### src/rtl/frame_memory_arbiter.sv
// frame_memory_arbiter: shares the single frame-buffer memory port between the
// draw-write requester (req 0), the redraw/slot-fetch requester (req 1) and a
// built-in whole-memory clear engine. Memory-side outputs are registered; read
// results come back on a shared bus tagged with the requester that issued them.
module frame_memory_arbiter #(
  parameter int unsigned ADDR_WIDTH   = 17,
  parameter int unsigned DATA_WIDTH   = 9,
  parameter int unsigned MEM_DEPTH    = 76800,
  parameter int unsigned READ_LATENCY = 1
) (
  input  logic                  iClk,
  input  logic                  iReset,
  input  logic                  iClearReq,
  input  logic [DATA_WIDTH-1:0] iClearColour,
  output logic                  oClearBusy,
  input  logic                  iReq0,
  input  logic                  iReq1,
  input  logic                  iWe0,
  input  logic                  iWe1,
  input  logic [ADDR_WIDTH-1:0] iAddr0,
  input  logic [ADDR_WIDTH-1:0] iAddr1,
  input  logic [DATA_WIDTH-1:0] iData0,
  input  logic [DATA_WIDTH-1:0] iData1,
  output logic                  oGnt0,
  output logic                  oGnt1,
  output logic                  oRdValid0,
  output logic                  oRdValid1,
  output logic [DATA_WIDTH-1:0] oRdData,
  output logic [ADDR_WIDTH-1:0] oAddress,
  output logic [DATA_WIDTH-1:0] oData,
  output logic                  oWren,
  output logic                  oChipSelect,
  input  logic [DATA_WIDTH-1:0] iQ
);

  localparam logic [ADDR_WIDTH-1:0] LAST_ADDR = ADDR_WIDTH'(MEM_DEPTH - 1);

  typedef enum logic [0:0] {
    ST_IDLE  = 1'b0,
    ST_CLEAR = 1'b1
  } state_t;

  state_t                  state_q;
  logic                    rr_q;       // 1: req 1 wins the next contention
  logic [ADDR_WIDTH-1:0]   cnt_q;
  logic [ADDR_WIDTH-1:0]   cnt_d;
  logic [DATA_WIDTH-1:0]   colour_q;
  logic [ADDR_WIDTH-1:0]   addr_q;
  logic [DATA_WIDTH-1:0]   data_q;
  logic                    wren_q;
  logic                    cs_q;

  // Read-tag pipeline: stage 0 is loaded at grant time, stage READ_LATENCY
  // lines up with the cycle in which iQ carries that read's data.
  logic [READ_LATENCY:0]   tvld_q;
  logic [READ_LATENCY:0]   tid_q;
  logic [READ_LATENCY:0]   toor_q;

  logic                    can_grant;
  logic                    gnt0;
  logic                    gnt1;
  logic                    gnt_any;
  logic [ADDR_WIDTH-1:0]   sel_addr;
  logic [DATA_WIDTH-1:0]   sel_data;
  logic                    sel_we;
  logic                    sel_in_range;
  logic                    rd_issue;
  logic                    rd_out;

  // Grant decision and selection of the winning request.
  always_comb begin
    can_grant    = (state_q == ST_IDLE) && !iClearReq && !iReset;
    gnt0         = can_grant && iReq0 && (!iReq1 || !rr_q);
    gnt1         = can_grant && iReq1 && (!iReq0 || rr_q);
    gnt_any      = gnt0 || gnt1;
    sel_addr     = gnt1 ? iAddr1 : iAddr0;
    sel_data     = gnt1 ? iData1 : iData0;
    sel_we       = gnt1 ? iWe1 : iWe0;
    sel_in_range = (sel_addr <= LAST_ADDR);
    rd_issue     = gnt_any && !sel_we;
    cnt_d        = (cnt_q == LAST_ADDR) ? cnt_q : cnt_q + 1'b1;
  end

  // Arbiter/clear FSM together with the registered memory-side outputs.
  always_ff @(posedge iClk) begin
    if (iReset) begin
      state_q  <= ST_IDLE;
      rr_q     <= 1'b0;
      cnt_q    <= '0;
      colour_q <= '0;
      addr_q   <= '0;
      data_q   <= '0;
      wren_q   <= 1'b0;
      cs_q     <= 1'b0;
    end else begin
      wren_q <= 1'b0;
      cs_q   <= 1'b0;
      case (state_q)
        ST_IDLE: begin
          if (iClearReq) begin
            state_q  <= ST_CLEAR;
            cnt_q    <= '0;
            colour_q <= iClearColour;
          end else if (gnt_any) begin
            rr_q   <= gnt0;
            addr_q <= sel_addr;
            data_q <= sel_data;
            wren_q <= sel_we && sel_in_range;
            cs_q   <= sel_in_range;
          end
        end
        ST_CLEAR: begin
          addr_q <= cnt_q;
          data_q <= colour_q;
          wren_q <= 1'b1;
          cs_q   <= 1'b1;
          if (cnt_q == LAST_ADDR) begin
            state_q <= ST_IDLE;
          end
          cnt_q <= cnt_d;
        end
        default: state_q <= ST_IDLE;
      endcase
    end
  end

  // Shift read tags towards the return slot; reset discards reads in flight.
  always_ff @(posedge iClk) begin
    if (iReset) begin
      tvld_q <= '0;
      tid_q  <= '0;
      toor_q <= '0;
    end else begin
      tvld_q <= {tvld_q[READ_LATENCY-1:0], rd_issue};
      tid_q  <= {tid_q[READ_LATENCY-1:0], gnt1};
      toor_q <= {toor_q[READ_LATENCY-1:0], !sel_in_range};
    end
  end

  assign rd_out      = tvld_q[READ_LATENCY] && !iReset;
  assign oRdValid0   = rd_out && !tid_q[READ_LATENCY];
  assign oRdValid1   = rd_out && tid_q[READ_LATENCY];
  assign oRdData     = (rd_out && !toor_q[READ_LATENCY]) ? iQ : '0;

  assign oGnt0       = gnt0;
  assign oGnt1       = gnt1;
  assign oClearBusy  = (state_q == ST_CLEAR);
  assign oAddress    = addr_q;
  assign oData       = data_q;
  assign oWren       = wren_q;
  assign oChipSelect = cs_q;

endmodule

### config.mk
export PLATFORM = ihp-sg13g2
export DESIGN_NAME = frame_memory_arbiter
export DESIGN_NICKNAME = d
export VERILOG_FILES = /design/src/rtl/frame_memory_arbiter.sv
export SDC_FILE = /design/constraint.sdc
export NUM_CORES = 1
export LEC_CHECK = 0
export BUFFER_PORTS_ARGS = -buffer_cell sg13g2_buf_2
export CAP_MARGIN = 20
export CORE_MARGIN = 17
export CORE_UTILIZATION = 51
export CTS_CLUSTER_DIAMETER = 120
export CTS_CLUSTER_SIZE = 4
export DETAILED_ROUTE_END_ITERATION = 6
export GPL_TIMING_DRIVEN = 0
export PLACE_DENSITY = 0.78
export SLEW_MARGIN = 20
export SYNTH_ARGS = -nofsm -noshare
export SYNTH_HDL_FRONTEND = slang
export SYNTH_SLANG_ARGS = --single-unit
export TNS_END_PERCENT = 5
### constraint.sdc
create_clock -name iClk -period 1.3 [get_ports iClk]
set_input_delay 0.065 -clock iClk [delete_from_list [all_inputs] [get_ports iClk]]
set_output_delay 0.065 -clock iClk [all_outputs]
set_load 0.02 [all_outputs]
# ---- Word level (Yosys, flattened, before mapping)
# Index checks and enable logic that the tools add are counted.
# Widths: inputs -> output; s select.
dict set report totals {
  ff_bits 62
  in_bits 77
  out_inout_bits 42
  elab_cells 70
}
dict set report op_classes {
  n_addsub 1
  magnitude_cmp 1
  n_eq_ne 5
  mux 22
  n_bitwise 2
  n_reduce_logical 28
}
# cell count
set ops {}
lappend ops {{$mux 17} 5}
lappend ops {{$pmux 17 s2} 2}
lappend ops {{$mux 9} 4}
lappend ops {{$pmux 9 s2} 1}
lappend ops {{$add 17x1->17 const B} 1}
lappend ops {{$eq 17x17->1 const B} 1}
lappend ops {{$le 17x17->1 const B} 1}
lappend ops {{$logic_and 1x1->1} 12}
lappend ops {{$logic_not 1->1} 9}
lappend ops {{$ne 2x2->1 const B} 4}
lappend ops {{$mux 1} 7}
lappend ops {{$pmux 1 s2} 3}
lappend ops {{$reduce_and 2->1} 3}
lappend ops {{$logic_or 1x1->1} 3}
lappend ops {{$reduce_and 3->1} 1}
lappend ops {{$not 1->1} 2}

# ---- Longest topological paths before layout
# Gate-level depths: netlist (run 1).
dict set report logic_depth {
  depth_word 11
  depth_mapped 8
  ltp_nobuf 5
}

# ---- Least setup slack after synthesis (run 1)
# Ideal clock, no wire load.
dict set report synth_path {
  path_kind {flip-flop to flip-flop}
  from {register state_q, in the netlist oClearBusy}
  to {register toor_q[0]}
  setup_time_ns 0.124
  arrival_ns 1.019
  required_time_ns 1.176
  path_slack_ns 0.157
  stages_incl_launch_ff 9
  path_buffers 3
  period_less_slack_ns 1.143
  path_cell_list {dfrbpq_1 buf_8 nor3_2 and3_1 buf_8 buf_16 nand3_1 o21ai_1 nor2b_1}
}
dict set report synth_via {
  elab_chain_cells 8
}
# element line_no
set synth_lines {}
lappend synth_lines {{from (decl)} 43} ;# state_t state_q;
lappend synth_lines {{from (signal assigned)} 87} ;# state_q <= ST_IDLE;
lappend synth_lines {{from (signal assigned)} 101} ;# state_q <= ST_CLEAR;
lappend synth_lines {{from (signal assigned)} 118} ;# state_q <= ST_IDLE;
lappend synth_lines {{$not 1->1 (no line)} --}
lappend synth_lines {{$logic_and 1x1->1 (2 in series)} 72} ;# can_grant = (state_q == ST_IDLE) && !iClearReq && !iReset;
lappend synth_lines {{$logic_and 1x1->1 (2 in series)} 74} ;# gnt1 = can_grant && iReq1 && (!iReq0 || rr_q);
lappend synth_lines {{$mux 17} 76} ;# sel_addr = gnt1 ? iAddr1 : iAddr0;
lappend synth_lines {{$le 17x17->1} 79} ;# sel_in_range = (sel_addr <= LAST_ADDR);
lappend synth_lines {{$logic_not 1->1} 136} ;# toor_q <= {toor_q[READ_LATENCY-1:0], !sel_in_range};
lappend synth_lines {{to (signal assigned)} 136}
lappend synth_lines {{to (decl)} 57} ;# logic [READ_LATENCY:0] toor_q;
# Every way passes these cells.
# A chain may end at the register's enable or synchronous reset.

# ---- Worst setup path in the final report (run 1)
dict set report layout_path {
  from {register cnt_q[0]}
  to {register cnt_q[16]}
}
dict set report layout_via {
  elab_chain_cells 3
  word_cells_on_any_way 6
  cone_classes {1 x add/sub; 2 x eq/ne; 2 x mux; 1 x reduce/logical}
}
# element line_no
set layout_lines {}
lappend layout_lines {{from (decl)} 45} ;# logic [ADDR_WIDTH-1:0] cnt_q;
lappend layout_lines {{from (signal assigned)} 120} ;# cnt_q <= cnt_d;
lappend layout_lines {{$add 17x1->17 / $eq 17x17->1 (equally long branches)} 81} ;# cnt_d = (cnt_q == LAST_ADDR) ? cnt_q : cnt_q + 1'b1;
lappend layout_lines {{$mux 17 / $ne 2x2->1 (equally long branches)} --}
lappend layout_lines {{$pmux 17 s2 / $reduce_and 2->1 (equally long branches)} --}
# Parallel ways exist; a longest one is shown, timed or not. The select of a mux whose other input is x is not followed.

==> out/metrics.cfg, run 1 <==
[cts]
cts_buffer_depth = 2
htree_levels = 4
cts.sinks = 62
cts-root-buf = buf_4
clkLatencyLatePin_ps = 340
cts_tree = done
cts_buffers = 17
path_clk_slew_ps = 30

[grt]
overflow = 0
grt_max_degree = 17
grt_pass1_vias = 3946
antenna_found_initial = 0
grt_usage = 0.147
grt_pass1_wl_um = 30400

[placement]
hpwlAfterDp_um = 11600
place_congestion = 0.582
io_buffers = 118
place_area_mm2 = 0.00726
pre_cts_ws_ps = -377
place_inst = 521

[worst_setup_path]
r2r_cells = 7
reg2reg_from = cnt_q[0]
crit_required_ps = 1510
path_max_fanout = 8
arrival_ps = 1590
startpoint = cnt_q[0]
critPathLaunchType = register
cp-endpoint = cnt_q[16]
timing.rr.end = cnt_q[16]
critPathCaptureType = register
r2r_slack_ps = -80
critPathKind = register to register

[timing]
timing.final.crit_period_ps = 1380
setup_violations = 16
post-route-period-util = 1.06
max_freq_ghz = 0.726
clock_skew_ps = 4.99
tns_ps = -485
fanout_violations = 1
relSlewSlack = 0.885
slew_viol_final = 0
final_hold_viol_count = 0
rsz0062_at_grt = true
hold-worst-slack_ps = 45.9
worstMarginPinSlew_ps = 288
fin_ws_ps = -76.6

[power_and_ir_drop]
ir_drop_mv = 6.40
powerDensity_mw_per_mm2 = 524
leakage_nw = 196

[final_layout]
syn_to_final_growth_pct = 63.7
fin_area_mm2 = 0.00919
fin_cells = 624
multi_input_area_mm2 = 0.00233
fillCellCount = 283
regArea_mm2 = 0.00304
fin_nets = 701
num_antenna_cells = 0
final_layout_size_suffix_gt1_frac = 0.288

[routing]
drt_first_pass_iters = 7
vias_per_cell = 7.00
drt_iter0_markers = 638
routed_wl_um = 23500
highest_layer = Metal5
num_vias = 4371
wl_metal4_um = 4400
dr_wl_metal3_um = 8520
detail-route-antenna-nets = 0
drcViolationCount = 0
wl_metal2_um = 10400
drt-wirelength-per-cell_um = 37.6

[synthesis]
seq_area_frac_synth = 0.541
ys_ff_latch = 62
synthTopCellsByCount = dfrbpq_1, a22oi_1, a21oi_1
yosysTopAreaCell = dfrbpq_1
synth_ff_type = dfrbpq_1
synth_most_common_cell = dfrbpq_1
synth_comb_area_leader = simple AND/OR/NAND/NOR gates
ys_types = 31
yosys.area_share.xor_xnor = 0.0181
netlist_area_mm2 = 0.00561
syn-instance-count = 323
yosys.area.top_type_share = 0.541
synth_area_leaders = dfrbpq_1, a22oi_1, a21oi_1
synth_compound_gate_area_share = 0.184
ys_warn_count = 1
yosys-mux-area-fraction = 0.0162
synthSimpleGateAreaFrac = 0.187
syn_area_per_cell_um2 = 17.4

[floorplanning]
ios = 119
core.rowCount = 27
fp.dieArea_mm2 = 0.0193
core-area_mm2 = 0.0106
start_util = 0.528
nWellTaps = 0
die_h_um = 139
die_x_um = 139

[status]
violations = fanout limit, setup timing
status = finished, violations left

[flow_run]
drv_cap = 0

[min_path]
hp-class = input port to register

[state kept, by name, indices dropped and copies added (netlist names)]
signal       cells
cnt_q           17
colour_q         9
oAddress        17
oChipSelect      1
oClearBusy       1
oData            9
oWren            1
rr_q             1
tid_q            2
toor_q           2
tvld_q           2
[worst min-delay path by stage]
stage,start,endpoint,cells after the start
floorplan,iReq1,tid_q[0],1
global placement,iClearColour[2],colour_q[2],3
detailed placement,iClearColour[3],colour_q[3],3
CTS,iClearReq,tvld_q[0],4
global route,iClearReq,oClearBusy,3
finish,iClearReq,oClearBusy,3
[power by group]
group          switching [mW]  total (mW)  internal (mW)
sequential             0.0331        2.70           2.66
combinational           0.303       0.601          0.297
clock                   0.582        1.51          0.931
total                   0.918        4.81           3.89
[layout make-up]
cell class / count / share of cell area
Buffer: 21 / 0.0308
Clock buffer: 17 / 0.0427
Clock inverter: 2 / 0.00118
Inverter: 4 / 0.00237
Multi-Input combinational cell: 233 / 0.253
Sequential cell: 62 / 0.331
Tie cell: 62 / 0.0490
Timing Repair Buffer: 223 / 0.290
[layer usage]
metal   up-vias  track usage
Metal1     1749            -
Metal3      550        0.198
Metal4       34       0.0333
Metal2     2038        0.384
Metal5        -            0
[cell usage in the layout (no fill, tap or decap), types with 6 or more instances in the layout]
cell,netlist,routed
buf_4,3,8
nor2_1,23,22
dlygate4sd3_1,0,58
a22oi_1,47,47
and3_1,8,8
buf_8,2,22
buf_2,6,128
buf_1,11,38
nand2_1,26,26
dfrbpq_1,62,60
and2_1,17,17
nand2b_1,6,6
nor2b_1,11,11
a21oi_1,43,36
xor2_1,6,6
o21ai_1,13,13
inv_1,4,6
tiehi,1,62
buf_16,1,7
a21oi_2,0,7
[stage by stage]
step           power (mW)  utilization
5_1_grt              4.91        0.864
2_1_floorplan        2.89            -
6_report             4.81        0.864
3_5_place_dp         3.07        0.683
3_3_place_gp         3.05        0.670
4_1_cts              4.65        0.838
[critical path: stages, from the launching register on]
cell	delay (ps)
dfrbpq_1	250
nand3_1	160
nor3_2	150
buf_2	130
buf_2	130
nand4_1	200
xnor2_1	130
and2_1	120
[what timing repair did]
action	in CTS	in global routing
hold buffers	58	0
resized for setup	28	33
pin swaps	3	23
endpoints found under the hold margin	34	0
setup buffers	11	17
endpoints found under the setup margin	38	37
[cells by family after synthesis]
logic type,count (synthesis)
flip-flops,62
buffers and inverters,27
other,1
multiplexers,5
XOR/XNOR,7
AO/OA/AOI/OAI,104
AND/OR/NAND/NOR,117
No activity file was read; power rests on OpenSTA's default activity.
==> run 2, diff against run 1 <==
--- a/config.mk
+++ b/config.mk
@@ -5,15 +5,16 @@
 export SDC_FILE = /design/constraint.sdc
 export NUM_CORES = 1
 export LEC_CHECK = 0
+export ABC_AREA = 1
 export BUFFER_PORTS_ARGS = -buffer_cell sg13g2_buf_2
 export CAP_MARGIN = 20
 export CORE_MARGIN = 17
-export CORE_UTILIZATION = 51
+export CORE_UTILIZATION = 52
 export CTS_CLUSTER_DIAMETER = 120
 export CTS_CLUSTER_SIZE = 4
 export DETAILED_ROUTE_END_ITERATION = 6
 export GPL_TIMING_DRIVEN = 0
-export PLACE_DENSITY = 0.78
+export PLACE_DENSITY = 0.79
 export SLEW_MARGIN = 20
 export SYNTH_ARGS = -nofsm -noshare
 export SYNTH_HDL_FRONTEND = slang
==> run 2 against run 1 <==
The run still ends with fanout limit, setup timing unresolved. Count of clock-buffer cells in the layout stayed put. Sequential share of layout area is 1.3 points higher. Critical path depth is 7 higher. Sequential power hardly changed. Wire length is 27% lower. Critical endpoint is now oWren. Via count is 17% lower. Die area is 1.1% higher. Global-route usage is 3.5 points lower.
==> out/metrics.cfg, run 2 <==
[routing]
wl_metal2_um = 9120
drt-wirelength-per-cell_um = 26.7
drt_first_pass_iters = 5
drcViolationCount = 0
vias_per_cell = 5.64
detail-route-antenna-nets = 0
num_vias = 3640
wl_metal4_um = 1150
drt_iter0_markers = 321
dr_wl_metal3_um = 6930
routed_wl_um = 17200

[power_and_ir_drop]
p_int_mw = 3.86
fin_total_pwr_mw = 4.72
leakage_nw = 191
p_switching_mw = 0.855
seqPwrFrac = 0.573
switching_share = 0.181
p_comb_frac = 0.112
powerDensity_mw_per_mm2 = 532
ir_drop_mv = 6.49
clock_power_share = 0.315

[flow_run]
drv_cap = 0

[final_layout]
fin_cells = 645
mostFrequentLayoutCells = buf_2, tiehi, dfrbpq_1, nand2_1, nor2_1
multi_input_area_mm2 = 0.00247
fin_area_mm2 = 0.00887
syn_to_final_growth_pct = 52.8
num_antenna_cells = 0
final_common_cell = buf_2
regArea_mm2 = 0.00305
final_layout_size_suffix_gt1_frac = 0.330
fillCellCount = 407
fin_nets = 722

[timing]
hold-worst-slack_ps = 9.47
worstMarginPinSlew_ps = 237
relSlewSlack = 0.906
post-route-period-util = 1.04
timing.final.crit_period_ps = 1350
fanout_violations = 1
rsz0062_at_grt = true
fin_ws_ps = -45.6
slew_viol_final = 0
final_hold_viol_count = 0
setup_violations = 7
max_freq_ghz = 0.743
clock_skew_ps = 4.86

[grt]
grt_pass1_wl_um = 23600
grt_pass1_vias = 3421
grt_usage = 0.112
antenna_found_initial = 0
overflow = 0
grt_max_degree = 17

[synthesis]
synth_ff_type = dfrbpq_1
syn-instance-count = 380
ys_ff_latch = 62
synthTopCellsByCount = nand2_1, dfrbpq_1, nor2_1
ys_types = 26
yosysTopAreaCell = dfrbpq_1
netlist_area_mm2 = 0.00581
yosys.area.top_type_share = 0.523
ys_warn_count = 1
syn_area_per_cell_um2 = 15.3
synth_most_common_cell = nand2_1
synth_area_leaders = dfrbpq_1, nand2_1, nor2_1
seq_area_frac_synth = 0.523

[floorplanning]
core.rowCount = 27
die_h_um = 140
start_util = 0.541
die_x_um = 140
core-area_mm2 = 0.0107
ios = 119
fp.dieArea_mm2 = 0.0195
nWellTaps = 0

[placement]
place_inst = 582
place_area_mm2 = 0.00748
io_buffers = 117
place_congestion = 0.538
hpwlAfterDp_um = 12200

[worst_setup_path]
crit_required_ps = 1520
critPathLaunchType = register
r2r_slack_ps = -50
critPathCaptureType = register
arrival_ps = 1560
critPathKind = register to register
path_max_fanout = 5

[cts]
cts.sinks = 62
cts-root-buf = buf_4
cts_tree = done
cts_buffer_depth = 2
cts_buffers = 17
htree_levels = 4
path_clk_slew_ps = 30
clkLatencyLatePin_ps = 340

[min_path]
hp-class = input port to register

[status]
status = finished, violations left
violations = fanout limit, setup timing

## run 2: worst paths after layout
| check | start | end | cells after the start |
|---|---|---|---|
| min | iAddr0[3] | oAddress[3] | 5 |
| max reg2reg | oClearBusy | oWren | 14 |
| min reg2reg | tid_q[0] | tid_q[1] | 1 |
| max | oClearBusy | oWren | 14 |
## run 2: layer usage
metal	track usage	part of all wire
Metal2	0.292	0.53
Metal3	0.168	0.40
Metal4	0.00286	0.067
Metal5	0	0.00035
## run 2: final cells by class
cell class,instances,share of cell area
flip-flops and latches,62,0.344
multi-input cells,263,0.278
repair buffers,185,0.224
tie cells,62,0.0507
clock buffers,17,0.0442
plain buffers,20,0.0362
inverters,34,0.0223
clock inverters,2,0.00123
## run 2: logic make-up after synthesis
family	synth area share
simple gates	0.246
compound gates	0.158
flops	0.523
buf+inv	0.0684
mux	0.00313
other cells	0.00125
## run 2: metrics by stage
step	utilization	TNS, ps	setup WS [ps]
floorplan	-	0	189
global placement	0.681	0	14.3
detailed placement	0.698	-12410	-526
CTS	0.777	0	1.77
global route	0.827	-2050	-132
finish	0.827	-141	-45.6
## run 2: what timing repair did
| item | 4_1_cts | 5_1_grt |
|---|---|---|
| setup buffers | 5 | 23 |
| hold endpoints to repair | 14 | 1 |
| endpoints found under the setup margin | 48 | 50 |
| gates resized for setup | 35 | 46 |
| hold buffers | 15 | 1 |
| pin swaps | 1 | 13 |
## run 2: power groups by stage
stage / combinational (mW) / sequential [mW] / clock [mW]
floorplan: 0.189 / 2.74 / 0
global placement: 0.369 / 2.72 / 0
detailed placement: 0.399 / 2.72 / 0
CTS: 0.455 / 2.70 / 1.49
global route: 0.571 / 2.70 / 1.57
finish: 0.530 / 2.70 / 1.48
## run 2: worst max-delay path: stages (launching register included)
cell and delay [ps]:
dfrbpq_2 210, inv_4 30, nand2_2 60, nor2_2 110
nand2_2 90, buf_8 100, buf_4 80, o21ai_1 170
nand2_1 90, nand2_1 50, nand2_2 60, nand2_2 50
nand2_2 50, nand2_2 40, nor2_2 30
